### config.mk
export PLATFORM = asap7
export DESIGN_NAME = loom_reset_apply
export DESIGN_NICKNAME = d
export VERILOG_FILES = /design/src/rtl/loom_reset_pkg.sv /design/src/rtl/loom_reset_piso.sv /design/src/rtl/loom_reset_apply.sv
export SDC_FILE = /design/constraint.sdc
export NUM_CORES = 1
export LEC_CHECK = 0
export ABC_AREA = 1
export BUFFER_PORTS_ARGS = -buffer_cell BUFx2_ASAP7_75t_R
export CORE_MARGIN = 1
export CORE_UTILIZATION = 60
export CORNER = BC
export CTS_CLUSTER_DIAMETER = 25
export CTS_CLUSTER_SIZE = 10
export DETAILED_ROUTE_END_ITERATION = 8
export PLACE_DENSITY_LB_ADDON = 0.12
export SYNTH_ARGS = -nofsm -noshare
export SYNTH_HDL_FRONTEND = slang
export SYNTH_SLANG_ARGS = --single-unit
### constraint.sdc
# times in ps, capacitances in fF
create_clock -name clk_i -period 290 [get_ports clk_i]
set_input_delay 29 -clock clk_i [delete_from_list [all_inputs] [get_ports clk_i]]
set_output_delay 29 -clock clk_i [all_outputs]
set_load 2 [all_outputs]
### src/rtl/loom_reset_pkg.sv
// Shared types and constants for the reset-value re-application block.
package loom_reset_pkg;

   localparam int unsigned DEFAULT_WORD_W = 32;

   typedef enum logic [2:0] {
      IDLE,
      FETCH,
      LOAD,
      SHIFT,
      CHECK_FETCH,
      CHECK_LOAD,
      DONE
   } reset_apply_state_e;

   function automatic int unsigned ceil_div(input int unsigned a, input int unsigned b);
      return (a + b - 1) / b;
   endfunction

endpackage

### src/rtl/loom_reset_piso.sv
// Parallel-in serial-out register: loads one ROM word plus a bit count, shifts LSB first.
module loom_reset_piso #(
   parameter int unsigned WORD_W = 32,
   parameter int unsigned CNT_W  = $clog2(WORD_W + 1)
) (
   input  logic              clk_i,
   input  logic              rst_ni,
   input  logic              load_i,
   input  logic              shift_i,
   input  logic [WORD_W-1:0] data_i,
   input  logic [CNT_W-1:0]  count_i,
   output logic              bit_o,
   output logic              last_o
);

   logic [WORD_W-1:0] sreg_reg;
   logic [CNT_W-1:0]  count_reg;

   always_ff @(posedge clk_i or negedge rst_ni) begin
      if (!rst_ni) begin
         sreg_reg  <= '0;
         count_reg <= '0;
      end else if (load_i) begin
         sreg_reg  <= data_i;
         count_reg <= count_i;
      end else if (shift_i) begin
         sreg_reg  <= {1'b0, sreg_reg[WORD_W-1:1]};
         count_reg <= count_reg - 1'b1;
      end
   end

   assign bit_o  = sreg_reg[0];
   // The bit currently presented is the final one of this word.
   assign last_o = (count_reg == CNT_W'(1));

endmodule

### src/rtl/loom_reset_apply.sv
// Streams stored reset values from a word ROM onto the design scan chain, LSB first.
// Optional checksum verification is enabled by defining LOOM_RESET_APPLY_CHECK_EN.
module loom_reset_apply
   import loom_reset_pkg::*;
#(
   parameter int unsigned  CHAIN_LEN = 72,
   parameter int unsigned  WORD_W    = DEFAULT_WORD_W,
   localparam int unsigned NUM_WORDS = ceil_div(CHAIN_LEN, WORD_W),
   localparam int unsigned ADDR_W    = $clog2(NUM_WORDS + 1)
) (
   input  logic              clk_i,
   input  logic              rst_ni,
   input  logic              start_i,
   output logic              busy_o,
   output logic              done_o,
   output logic              rom_req_o,
   output logic [ADDR_W-1:0] rom_addr_o,
   input  logic [WORD_W-1:0] rom_rdata_i,
   output logic              scan_en_o,
   output logic              scan_out_o,
   output logic              error_o
);

   localparam int unsigned      CNT_W     = $clog2(WORD_W + 1);
   localparam int unsigned      LAST_BITS = CHAIN_LEN - (NUM_WORDS - 1) * WORD_W;
   localparam logic [ADDR_W-1:0] LAST_ADDR = ADDR_W'(NUM_WORDS - 1);

   reset_apply_state_e state_reg;
   logic [ADDR_W-1:0]  word_reg;
   logic [ADDR_W-1:0]  addr_reg;
   logic               busy_reg;
   logic               done_reg;
   logic               req_reg;
   logic               scan_en_reg;

   logic               last_word;
   logic               piso_bit;
   logic               piso_last;
   logic [CNT_W-1:0]   piso_count;

   assign last_word  = (word_reg == LAST_ADDR);
   assign piso_count = last_word ? CNT_W'(LAST_BITS) : CNT_W'(WORD_W);

   loom_reset_piso #(
      .WORD_W (WORD_W),
      .CNT_W  (CNT_W)
   ) u_piso (
      .clk_i   (clk_i),
      .rst_ni  (rst_ni),
      .load_i  (state_reg == LOAD),
      .shift_i (state_reg == SHIFT),
      .data_i  (rom_rdata_i),
      .count_i (piso_count),
      .bit_o   (piso_bit),
      .last_o  (piso_last)
   );

   // Outputs are registered alongside the state so they line up with the state they belong to.
   always_ff @(posedge clk_i or negedge rst_ni) begin
      if (!rst_ni) begin
         state_reg   <= IDLE;
         word_reg    <= '0;
         addr_reg    <= '0;
         busy_reg    <= 1'b0;
         done_reg    <= 1'b0;
         req_reg     <= 1'b0;
         scan_en_reg <= 1'b0;
      end else begin
         done_reg <= 1'b0;
         req_reg  <= 1'b0;
         unique case (state_reg)
            IDLE: begin
               if (start_i) begin
                  state_reg <= FETCH;
                  word_reg  <= '0;
                  addr_reg  <= '0;
                  req_reg   <= 1'b1;
                  busy_reg  <= 1'b1;
               end
            end
            FETCH: state_reg <= LOAD;
            LOAD: begin
               state_reg   <= SHIFT;
               scan_en_reg <= 1'b1;
            end
            SHIFT: begin
               if (piso_last) begin
                  scan_en_reg <= 1'b0;
                  if (!last_word) begin
                     state_reg <= FETCH;
                     word_reg  <= word_reg + 1'b1;
                     addr_reg  <= word_reg + 1'b1;
                     req_reg   <= 1'b1;
                  end else begin
`ifdef LOOM_RESET_APPLY_CHECK_EN
                     state_reg <= CHECK_FETCH;
                     addr_reg  <= ADDR_W'(NUM_WORDS);
                     req_reg   <= 1'b1;
`else
                     state_reg <= DONE;
                     done_reg  <= 1'b1;
                     busy_reg  <= 1'b0;
`endif
                  end
               end
            end
            CHECK_FETCH: state_reg <= CHECK_LOAD;
            CHECK_LOAD: begin
               state_reg <= DONE;
               done_reg  <= 1'b1;
               busy_reg  <= 1'b0;
            end
            DONE:    state_reg <= IDLE;
            default: state_reg <= IDLE;
         endcase
      end
   end

   assign busy_o     = busy_reg;
   assign done_o     = done_reg;
   assign rom_req_o  = req_reg;
   assign rom_addr_o = addr_reg;
   assign scan_en_o  = scan_en_reg;
   assign scan_out_o = scan_en_reg & piso_bit;

`ifdef LOOM_RESET_APPLY_CHECK_EN
   localparam logic [WORD_W-1:0] ALL_ONES  = '1;
   localparam logic [WORD_W-1:0] LAST_MASK = ALL_ONES >> (WORD_W - LAST_BITS);

   logic [WORD_W-1:0] csum_reg;
   logic              error_reg;

   // Bits of the last word beyond the chain never reach a flop, so they are kept out of the sum.
   always_ff @(posedge clk_i or negedge rst_ni) begin
      if (!rst_ni) begin
         csum_reg  <= '0;
         error_reg <= 1'b0;
      end else if (state_reg == IDLE && start_i) begin
         csum_reg  <= '0;
         error_reg <= 1'b0;
      end else if (state_reg == LOAD) begin
         csum_reg <= csum_reg ^ (last_word ? (rom_rdata_i & LAST_MASK) : rom_rdata_i);
      end else if (state_reg == CHECK_LOAD) begin
         error_reg <= (rom_rdata_i != csum_reg);
      end
   end

   assign error_o = error_reg;
`else
   assign error_o = 1'b0;
`endif

endmodule
==> results.txt, run 1 <==
- Wire length on M4: roughly 51 µm
- Slew headroom: 0.4940
- Pin count of the biggest net entering global routing: 48
- Drt first pass iters: 2
- Area growth from synthesis to layout: 24.05%
* Root buf cell: BUFx2_ASAP7_75t_R
- The worst setup path is of the reg -> reg kind.
- Clk pin slew, worst setup/hold paths: approximately 27 ps
* Final TNS setup: 0 ps
- For this run, the number of Yosys warnings is 1.
- Leakage power summed over all cells: 0.01759 µW
* Status: finished, final reports clean
- Net total in the final layout: 390
- Synthesis inferred 47 register bits.
* Total length of routed M3 wires: a little under 300 µm
- The clock period could shrink to 225.4 ps.
* Final Slew Violations: 0
* Worst-Skew Late Latency: ~39 ps
- In the synthesized netlist the dominant register cell turns out to be DFFASRHQNx1_ASAP7_75t_R.
- Critical-path maximum fanout: 19
- Remaining antenna violation count after routing: 0
- Inserted Clock Buffers: 5
* First-pass GRT wire length: between 1 and 1.5 mm
- The die is ~10 µm wide.
- Once the clock tree was built, the resizer swapped 0 gates to a different size.
* Final hold vios: 0
- Unrepaired setup endpoints after global routing: false
- Worst slack after detailed placement: approximately 76 ps
- At the end of the flow the core is filled with cells to 0.7653.
- Final critical-path setup slack: between 60 and 70 ps
- In the routed layout, each cell is associated on average with a via count of around 6.3.
- In the final routing, the length of wire on M2 measures 226 µm.
* Crit path required time: ~320 ps
- Number of instances in the synthesized netlist: between 200 and 250
- Total power: ~1200 µW
* Worst vdd ir: 5.782 mV
- The tightest hold path in the finished design has a slack of 2.592 ps.
- After detailed routing, the average wire length per cell comes to roughly 1.5 µm.
* Cts hold-fix bufs: 17
- For this design the ratio of total power to cell area is roughly 26000 mW/mm².
* Initial standard-cell utilization of the core: 0.6170
- CP top delay family: flip-flops
* Via count of the first global-routing pass: around 2400
- Together, buffers and inverters on the worst path number 2.
- STA puts the critical path data arrival time at roughly 250 ps.
- RePlAce Congestion: approximately 0.54
- Stage delay of the slowest cell on the critical path: 65 ps
- Setup violations remaining at the end of the flow were counted as 0.
- At the pin with the least slew margin, the transition time is between 150 and 200 ps.
- For this design the top-level I/O count stands at 43.
- Clock skew: around 3.4 ps
- CP max stage cell: DFFASRHQNx1_ASAP7_75t_R
- Averaged over all synthesized cells, the footprint is 0.1490 µm².
- For this design, the sink count on the clock tree is 47.
- The mapped netlist covers between 30 and 40 µm².
- The initialized floorplan defines 28 standard-cell rows.
* Fraction of synthesis flops using an asynchronous set or reset pin: 1.000
- The worst setup path is launched from a flop.
- Post-detailed-placement half-perimeter wirelength: 422.9 µm
- During placement, the flow inserted port buffers numbering 41.
- Of the synthesized area, sequential elements account for 0.4982.
- Total routing usage reported by global routing: 0.07989
- Synth cell types: 26
* Die Area: 94.48 µm²
* Critical path capture point type: flop
* Vias: ~2600
* Overall overflow remaining after global route: 0
- Flip-flop count of the largest register after layout: 32
- The number of antenna diodes in the final layout is 0.
- Fill cells in the final layout number between 200 and 300.
- Timing would allow up to roughly 4400 MHz.
* CTS H-Tree Depth: 2
- For this run, design rule violations remaining after detail routing come to 0.
- The clock passes through at most 2 buffers.
* Share of final-layout standard cells stronger than drive strength 1: 0.2740
- CP cell instances: INVx4 -> NOR2x2 -> BUFx3 -> NAND2x1 -> OA21x2
* Detailed router's first-iteration violation count: slightly above 70
* Total of max-cap violations: 0
- TritonCTS built the clock tree.
- The path class of the tightest hold or removal check is in -> reg.
* Number of setup buffers added after CTS: 0
- Core region area: between 50 and 60 µm²
* Die extent in y: 9.720 µm
- Total Routed Length: around 600 µm
* Post-route clock period utilization: 0.7771
[final timing paths]
path                            startpoint                   to  slack [ps]  depth (start not counted)
setup / recovery              state_reg[2]  u_piso.count_reg[4]          65                          5
hold / removal             rom_rdata_i[28]  u_piso.sreg_reg[28]           3                          2
setup reg to reg              state_reg[2]  u_piso.count_reg[4]          65                          5
hold reg to reg                     busy_o               busy_o          41                          1
max in group asynchronous           rst_ni         state_reg[0]         240                          1
min in group asynchronous           rst_ni  u_piso.sreg_reg[15]          11                          1
[per-layer routing]
metal	global-route usage	part of all wire	up-vias
M6	0	0	0
M2	0.1762	0.37	1414
M7	0	0	-
M4	0.02024	0.084	39
M5	0.04398	0.067	0
M1	-	-	971
M3	0.1531	0.48	151
[through the flow]
| stage | area (µm²) | std cells |
|---|---|---|
| floorplan | 37.78 | 286 |
| global placement | 41.67 | 373 |
| detailed placement | 41.67 | 373 |
| CTS | 43.35 | 396 |
| global route | 44.37 | 410 |
| finish | 44.37 | 410 |
[power by group]
part           internal [µW]  switching, µW
registers                377           95.5
logic                    245            341
clock network           27.9           69.7
[cells in the mapped netlist, types with 2 or more instances]
cell	instances	area (µm²)
NAND2x2_ASAP7_75t_R	4	0.5832
OAI21x1_ASAP7_75t_R	7	0.8165
NOR2x2_ASAP7_75t_R	3	0.4374
AO221x1_ASAP7_75t_R	31	4.520
AND3x1_ASAP7_75t_R	2	0.1750
DFFASRHQNx1_ASAP7_75t_R	47	17.82
AOI21x1_ASAP7_75t_R	7	0.8165
NAND3x1_ASAP7_75t_R	2	0.3208
BUFx2_ASAP7_75t_R	10	0.7290
OA21x2_ASAP7_75t_R	5	0.5103
INVx1_ASAP7_75t_R	44	1.925
INVx2_ASAP7_75t_R	3	0.1750
AO21x1_ASAP7_75t_R	6	0.5249
NOR3x1_ASAP7_75t_R	3	0.4811
NAND2x1_ASAP7_75t_R	11	0.9623
NOR2x1_ASAP7_75t_R	45	3.937
[cells by family (layout without fill, tap and decap cells)]
family,after synthesis,in the layout,share of synthesized area
XOR/XNOR,1,1,0.004484
AND/OR/NAND/NOR,70,70,0.1928
flip-flops,47,47,0.4982
other,2,48,0.002446
buffers and inverters,60,128,0.08602
AO/OA/AOI/OAI,60,60,0.2161
[placed cells by master (no fill, tap or decap), types with 2 or more instances in the layout]
| master | synthesis | final |
|---|---|---|
| BUFx2_ASAP7_75t_R | 10 | 78 |
| DFFASRHQNx1_ASAP7_75t_R | 47 | 47 |
| TIEHIx1_ASAP7_75t_R | 1 | 47 |
| NOR2x1_ASAP7_75t_R | 45 | 45 |
| INVx1_ASAP7_75t_R | 44 | 44 |
| AO221x1_ASAP7_75t_R | 31 | 31 |
| NAND2x1_ASAP7_75t_R | 11 | 11 |
| OAI21x1_ASAP7_75t_R | 7 | 7 |
| AOI21x1_ASAP7_75t_R | 7 | 7 |
| AO21x1_ASAP7_75t_R | 6 | 6 |
| OA21x2_ASAP7_75t_R | 5 | 5 |
| NAND2x2_ASAP7_75t_R | 4 | 4 |
| INVx2_ASAP7_75t_R | 3 | 3 |
| NOR2x2_ASAP7_75t_R | 3 | 3 |
| NOR3x1_ASAP7_75t_R | 3 | 3 |
| NAND3x1_ASAP7_75t_R | 2 | 2 |
| AND3x1_ASAP7_75t_R | 2 | 2 |
[layout make-up]
cell class / instances / area (µm²) / share of cell area
sequential: 47 / 17.82 / 0.4016
multi-input combinational: 131 / 14.78 / 0.3332
timing repair buffer: 73 / 5.336 / 0.1203
inverter: 49 / 2.260 / 0.05094
tie: 48 / 2.100 / 0.04732
tap: 56 / 1.633 / 0.03681
clock buffer: 6 / 0.4374 / 0.009859
(Power assumes the default switching activity.)
==> run 2: changes to the inputs <==
--- a/config.mk
+++ b/config.mk
@@ -8,7 +8,7 @@
 export ABC_AREA = 1
 export BUFFER_PORTS_ARGS = -buffer_cell BUFx2_ASAP7_75t_R
 export CORE_MARGIN = 1
-export CORE_UTILIZATION = 60
+export CORE_UTILIZATION = 52
 export CORNER = BC
 export CTS_CLUSTER_DIAMETER = 25
 export CTS_CLUSTER_SIZE = 10
==> constraint.sdc (replaced) <==
# times in ps, capacitances in fF
create_clock -name clk_i -period 180 [get_ports clk_i]
set_input_delay 18 -clock clk_i [delete_from_list [all_inputs] [get_ports clk_i]]
set_output_delay 18 -clock clk_i [all_outputs]
set_load 2 [all_outputs]
==> run 2 against run 1 <==
  * Final area increased by 10%
  * Critical path depth stayed put
  * Routed wire length increased by 15%
  * Power rose by 76%
  * Sequential share of layout area decreased by 3.7 points
  * Largest cell class unchanged
  * Largest power group unchanged
==> results.txt, run 2 (same netlist as run 1, synthesis figures left out) <==
- Average wire per standard cell: 1.514 µm (was 1.488 µm)
* Via count of the first global-routing pass: 2578 (was 2353)
* Post-detailed-placement half-perimeter wirelength: 464.2 µm (was 422.9 µm)
* Final-layout fill cell count: 351 (was 288)
* Overall overflow remaining after global route: 0 (unchanged)
* Arrival time at the worst endpoint: 203 ps (was 253 ps)
- The top achievable clock speed is 5703 MHz (was 4437 MHz).
- Flip-flop count of the largest register after layout: 32 (unchanged)
- Drt first pass iters: 4 (was 2)
* Initial standard-cell utilization of the core: 0.5344 (was 0.6170)
- IO Pins: 43 (unchanged)
- The first-pass GRT wire length is 1.136 mm (was 1.003 mm).
* Vias: 2827 (was 2575)
* Total power density per cell area: 41660 mW/mm² (was 26050 mW/mm²)
* Total length of routed M3 wires: 345 µm (was 291 µm)
* Min Hold Slack: 0.9621 ps (was 2.592 ps)
- Post-route clock period utilization: 0.9741 (was 0.7771)
- The number of nets with antenna violations after routing came to 0 (unchanged).
- The endpoint type of the worst setup path is a flop (unchanged).
- Worst-Skew Late Latency: 40 ps (was 39 ps)
- Final Slew Violations: 0 (unchanged)
- Number of cells in the finished layout apart from fillers: 465 (was 410)
- The post-layout net count came to 440 (was 390).
- The number of sinks on the clock net was 47 (unchanged).
* Buffer depth of the longest clock path: 2 (unchanged)
- The number of maximum-capacitance violations was 0 (unchanged).
* Final core utilization: 0.7296 (was 0.7653)
- The mean number of vias per cell is 6.080 (was 6.280).
* M2 Wirelength: 250 µm (was 226 µm)
* Final hold vios: 0 (unchanged)
* Inserted Clock Buffers: 5 (unchanged)
- The vertical extent of the die is 10.29 µm (was 9.720 µm).
* Most used cells in the layout excluding fill and tap cells: 112 x BUFx2_ASAP7_75t_R, 47 x DFFASRHQNx1_ASAP7_75t_R, 47 x TIEHIx1_ASAP7_75t_R, 45 x NOR2x1_ASAP7_75t_R, 44 x INVx1_ASAP7_75t_R (was 78 x BUFx2_ASAP7_75t_R, 47 x DFFASRHQNx1_ASAP7_75t_R, 47 x TIEHIx1_ASAP7_75t_R, 45 x NOR2x1_ASAP7_75t_R, 44 x INVx1_ASAP7_75t_R)
- Area growth from synthesis to layout: 36.53% (was 24.05%)
* # setup viols final: 0 (unchanged)
* Status: finished, final reports clean (unchanged)
- Number of cells in the design after placement: 386 (was 373)
- The largest driver fanout on the critical path came to 22 (was 19).
- The total routing resource utilization after global routing was 0.08062 (was 0.07989).
- The total power consumption of the routed design came to 2034 µW (was 1156 µW).
* Hold WC Path Type: in -> reg (unchanged)
* Shortest period the worst path allows: 175.3 ps (was 225.4 ps)
* X dimension of the die: 10.29 µm (was 9.720 µm)
- Slew headroom: 0.7805 (was 0.4940)
- The category of the worst setup path launch point was a flop (unchanged).
- Final TNS setup: 0 ps (unchanged)
* Remaining DRCs: 0 (unchanged)
- The share of cells above drive strength 1 was 0.3654 (was 0.2740).
- The initial DRC count came to 133 (was 71).
- The final weighted congestion in routability-driven placement is 0.5171 (was 0.5367).
- The total area of multi-input combinational cells was 14.78 µm² (unchanged).
* Core region area: 66.92 µm² (was 57.97 µm²)
* Diodes inserted: 0 (unchanged)
- Site Rows: 30 (was 28)
* Die Area: 105.9 µm² (was 94.48 µm²)
- The clock edge transition at the registers on the reported setup and hold paths was 30 ps (was 27 ps).
* Total Routed Length: 704 µm (was 610 µm)
- Unrepaired setup endpoints after global routing: false (unchanged)
- The transition time of the tightest slew-check pin is 70.23 ps (was 161.9 ps).
* Clock tree from TritonCTS: built (unchanged)
- Leakage power summed over all cells: 0.02078 µW (was 0.01759 µW)
- FF+latch area: 17.82 µm² (unchanged)
- The largest net degree at the start of global routing is 28 (was 48).
- Count of port buffers added during placement: 41 (unchanged)
- The category of the critical setup timing path is reg -> reg (unchanged).
- The worst path required time came to 208 ps (was 318 ps).
- The maximum ir drop on the vdd rail was 10.76 mV (was 5.782 mV).
- The routed length on M4 is 65 µm (was 51 µm).
* Most frequent standard cell in the layout excluding fill and tap cells: BUFx2_ASAP7_75t_R (unchanged)
- The clock tree skew after final layout was 3.201 ps (was 3.407 ps).
* CTS H-Tree Depth: 2 (unchanged)
* Root buf cell: BUFx2_ASAP7_75t_R (unchanged)
[run 2: critical path, cell delays in order, from the launching register on]
cell	delay, ps
DFFASRHQNx1_ASAP7_75t_R	62
INVx4_ASAP7_75t_R	16
NOR2x2_ASAP7_75t_R	14
BUFx6f_ASAP7_75t_R	22
NAND2x1_ASAP7_75t_R	21
OA21x2_ASAP7_75t_R	19
[run 2: where the power goes]
group	switching (µW)	total [µW]	leakage (µW)	internal [µW]
Sequential	146	753	0.00527	607
Clock	121	222	0.000598	101
Combinational	587	1060	0.0149	473
Total	854	2030	0.0208	1180
[run 2: timing repair]
item | CTS | global route
endpoints found under the hold margin | 54 | 20
gates resized for setup | 0 | 1
setup buffers | 1 | 5
pin swaps | 0 | 4
endpoints found under the setup margin | 1 | 26
hold buffers | 46 | 20
[run 2: area by class of cell]
class	count	area share
tie	48	0.04300
tap	60	0.03583
clock buffer	7	0.01583
multi-input combinational	131	0.3028
inverter	49	0.04628
timing repair buffer	123	0.1914
sequential	47	0.3649
[run 2: metal layers]
metal | part of all wire | GRT usage | up-vias
M1 | - | - | 1072
M2 | 0.36 | 0.1900 | 1516
M3 | 0.49 | 0.1539 | 200
M4 | 0.092 | 0.02021 | 39
M5 | 0.061 | 0.03232 | 0
M6 | 0 | 0 | 0
M7 | 0 | 0 | -
[run 2: worst paths after layout]
kind                                startpoint                   to  slack (ps)  cells after the start
worst max-delay path              state_reg[2]  u_piso.count_reg[4]           5                      5
worst min-delay path            rom_rdata_i[6]   u_piso.sreg_reg[6]           1                      3
worst max register to register    state_reg[2]  u_piso.count_reg[4]           5                      5
worst min register to register          busy_o               busy_o          40                      1
max in group asynchronous               rst_ni  u_piso.sreg_reg[27]         141                      4
min in group asynchronous               rst_ni        rom_addr_o[0]           5                      4
[run 2: stage by stage]
stage          instance area, µm²  worst slack [ps]
5_1_grt                     48.83             3.197
6_report                    48.83             4.654
2_1_floorplan               37.78            0.7147
4_1_cts                     46.90             2.189
3_3_place_gp                42.69             5.517
3_5_place_dp                42.69             2.079
==> run 3: changes to the inputs <==
--- a/config.mk
+++ b/config.mk
@@ -13,7 +13,7 @@
 export CTS_CLUSTER_DIAMETER = 25
 export CTS_CLUSTER_SIZE = 10
 export DETAILED_ROUTE_END_ITERATION = 8
-export PLACE_DENSITY_LB_ADDON = 0.12
+export PLACE_DENSITY = 0.8
 export SYNTH_ARGS = -nofsm -noshare
 export SYNTH_HDL_FRONTEND = slang
 export SYNTH_SLANG_ARGS = --single-unit
==> run 3 against run 2 <==
  * Global-route usage decreased by 0.38 points
  * Via count decreased by 3.1%
  * Clock-buffer cell count decreased by 1
  * The run now ends with negative hold slack unresolved
  * Highest routed layer unchanged
  * Register-to-register slack about the same
  * Sequential power about the same
  * Routed wire length decreased by 5.0%
  * Critical path depth increased by 1
  * First-iteration DRC count decreased by 41%
==> results.txt, run 3 (same netlist as run 1, synthesis figures left out) <==
- Status: finished, violations left (was finished, final reports clean).
- The checks that failed: negative hold slack.
- The worst min-delay path class was in -> async (was in -> reg).
- The largest net degree at the start of global routing is 48 (was 28).
* Initial standard-cell utilization of the core: 0.5344 (unchanged)
- The cell area after layout came to 47.66 µm² (was 48.83 µm²).
* Count of port buffers added during placement: 41 (unchanged)
- Share of final-layout standard cells stronger than drive strength 1: 0.3444 (was 0.3654)
* Via count of the first global-routing pass: 2498 (was 2578)
- Shortest period the worst path allows: 175.0 ps (was 175.3 ps)
- Class of the most critical setup path: reg -> reg (unchanged)
- The amount of wire on M3 after detailed routing is 342 µm (was 345 µm).
* M2 Wirelength: 241 µm (was 250 µm)
- First-pass GRT wire length: 1.081 mm (was 1.136 mm)
* FF+latch area: 17.82 µm² (unchanged)
- Clk pin slew, worst setup/hold paths: 29 ps (was 30 ps)
* CP max stage cell: DFFASRHQNx1_ASAP7_75t_R (unchanged)
- The mean number of vias per cell came to 6.060 (was 6.080).
* Remaining DRCs: 0 (unchanged)
* Buffer depth of the longest clock path: 2 (unchanged)
* Area growth from synthesis to layout: 33.26% (was 36.53%)
* Post-route clock period utilization: 0.9723 (was 0.9741)
- Wire length on M4: 57 µm (was 65 µm)
* Instance area at placement: 42.72 µm² (was 42.69 µm²)
* Unrepaired setup endpoints after global routing: true (was false)
- Vias: 2739 (was 2827)
- CP most frequent cell: NAND2x2_ASAP7_75t_R
- CP bufs+invs: 1 (was 2)
* Multi-input gate area: 14.78 µm² (unchanged)
- The category of the worst setup path launch point is a flop (unchanged).
- The clock network latency to the later pin of the worst-skew pair was 40 ps (about the same).
* Total of max-cap violations: 0 (unchanged)
* Min Hold Slack: -1.448 ps (was 0.9621 ps)
* Final hold vios: 2 (was 0)
* Core region area: 66.92 µm² (unchanged)
* CP cell instances: INVx3 -> NAND2x2 -> NOR2x2 -> AOI21x1 -> NAND3x1 -> NAND2x2 (was INVx4 -> NOR2x2 -> BUFx6f -> NAND2x1 -> OA21x2)
- Diodes inserted: 0 (unchanged)
- Most frequent standard cell in the layout excluding fill and tap cells: BUFx2_ASAP7_75t_R (unchanged)
- The aggregate routed wire length was 669 µm (was 704 µm).
- Critical path capture point type: flop (unchanged)
* X dimension of the die: 10.29 µm (unchanged)
- Net total in the final layout: 427 (was 440)
* CTS H-Tree Depth: 2 (unchanged)
- Overall overflow remaining after global route: 0 (unchanged)
- The detailed-routing iteration count for the pre-antenna-repair pass was 4 (unchanged).
- The number of placed cells counting well taps is 387 (was 386).
- Root buf cell: BUFx2_ASAP7_75t_R (unchanged)
- Average wire per standard cell: 1.480 µm (was 1.514 µm)
- Detailed router's first-iteration violation count: 79 (was 133)
- Die extent in y: 10.29 µm (unchanged)
* Most used cells in the layout excluding fill and tap cells: 101 x BUFx2_ASAP7_75t_R, 47 x DFFASRHQNx1_ASAP7_75t_R, 47 x TIEHIx1_ASAP7_75t_R, 45 x NOR2x1_ASAP7_75t_R, 44 x INVx1_ASAP7_75t_R (was 112 x BUFx2_ASAP7_75t_R, 47 x DFFASRHQNx1_ASAP7_75t_R, 47 x TIEHIx1_ASAP7_75t_R, 45 x NOR2x1_ASAP7_75t_R, 44 x INVx1_ASAP7_75t_R)
* Critical-path maximum fanout: 6 (was 22)
- Final-layout fill cell count: 360 (was 351)
- Stage delay of the slowest cell on the critical path: 58 ps (was 62 ps)
* Clock Sink Count: 47 (unchanged)
* First element of the critical path: state_reg[1] (was state_reg[2])
- Post-detailed-placement half-perimeter wirelength: 452 µm (was 464.2 µm)
- The beginning of the worst register-to-register path is state_reg[1] (was state_reg[2]).
- Remaining antenna violation count after routing: 0 (unchanged)
- The total power consumption of the routed design came to 1973 µW (was 2034 µW).
* Total routing usage reported by global routing: 0.07681 (was 0.08062)
- The maximum ir drop on the vdd rail was 10.36 mV (was 10.76 mV).
* Crit path required time: 209 ps (was 208 ps)
- The row count came to 30 (unchanged).
* RePlAce Congestion: 0.5222 (was 0.5171)
- The boundary pin count is 43 (unchanged).
- Clock skew: 3.804 ps (was 3.201 ps)
* # setup viols final: 0 (unchanged)
- CP top delay family: simple AND/OR/NAND/NOR gates (was flip-flops)
- The arrival time at the worst endpoint came to 204 ps (was 203 ps).
* Inserted Clock Buffers: 5 (unchanged)
- The number of non-filler instances in the completed layout was 452 (was 465).
- Maximum clock frequency: 5714 MHz (was 5703 MHz)
- Clock tree from TritonCTS: built (unchanged)
* Die Area: 105.9 µm² (unchanged)
- Transition time at the pin with the least slew margin: 161.7 ps (was 70.23 ps)
- The flip-flop count of the largest register after layout came to 32 (unchanged).
- The normalized max-slew margin is 0.4948 (was 0.7805).
- The leakage component of the power came to 0.02005 µW (was 0.02078 µW).
- Final Slew Violations: 0 (unchanged)
* Total power density per cell area: 41400 mW/mm² (was 41660 mW/mm²)
## run 3: changes by cell type in the layout (fill, tap and decap cells not counted)
cell	delta
BUFx6f_ASAP7_75t_R	+1
BUFx3_ASAP7_75t_R	-2
BUFx2_ASAP7_75t_R	-11
BUFx12_ASAP7_75t_R	-1
INVx3_ASAP7_75t_R	+1
BUFx8_ASAP7_75t_R	-1
## run 3: path summary, 6_finish.rpt
check                                     end  slack [ps]  cells after the start
min in group clk_i         u_piso.sreg_reg[7]           1                      3
setup / recovery                rom_addr_o[0]           5                      6
hold reg to reg                        busy_o          40                      1
max in group asynchronous        state_reg[2]         141                      1
hold / removal             u_piso.sreg_reg[3]          -1                      1
setup reg to reg                rom_addr_o[0]           5                      6
## run 3: per-layer routing
layer | track usage | part of all wire | vias to the layer above
M7 | 0 | 0 | -
M6 | 0 | 0 | 0
M5 | 0.02921 | 0.042 | 0
M4 | 0.01871 | 0.085 | 31
M3 | 0.1545 | 0.51 | 179
M2 | 0.1737 | 0.36 | 1483
M1 | - | - | 1046
## run 3: repair_timing
| item | 4_1_cts | 5_1_grt |
|---|---|---|
| hold buffers | 40 | 14 |
| pin swaps | 0 | 2 |
| gates resized for setup | 0 | 1 |
| gates cloned | 0 | 0 |
| endpoints found under the setup margin | 1 | 20 |
| setup buffers | 1 | 3 |
| hold endpoints to repair | 34 | 14 |
## run 3: cell type report
cell class	instances	area share
Sequential cell	47	0.3738
Tie cell	48	0.04405
Tap cell	60	0.03671
Inverter	49	0.04742
Multi-Input combinational cell	131	0.3102
Timing Repair Buffer	110	0.1771
Clock buffer	6	0.009177
Clock inverter	1	0.001530
## run 3: metrics by stage
| stage | TNS, ps | util | setup slack [ps] |
|---|---|---|---|
| 3_3_place_gp | 0 | 0.6383 | 3.434 |
| 2_1_floorplan | 0 | - | 0.7147 |
| 6_report | 0 | 0.7122 | 4.979 |
| 4_1_cts | 0 | 0.6917 | 1.137 |
| 5_1_grt | -1.284 | 0.7122 | -1.284 |
| 3_5_place_dp | 0 | 0.6383 | 0.6283 |
## run 3: power by group
part | switching [µW] | leakage, µW | internal (µW)
Sequential | 148 | 0.00527 | 607
Combinational | 579 | 0.0145 | 471
Clock | 120 | 0.000310 | 48.2
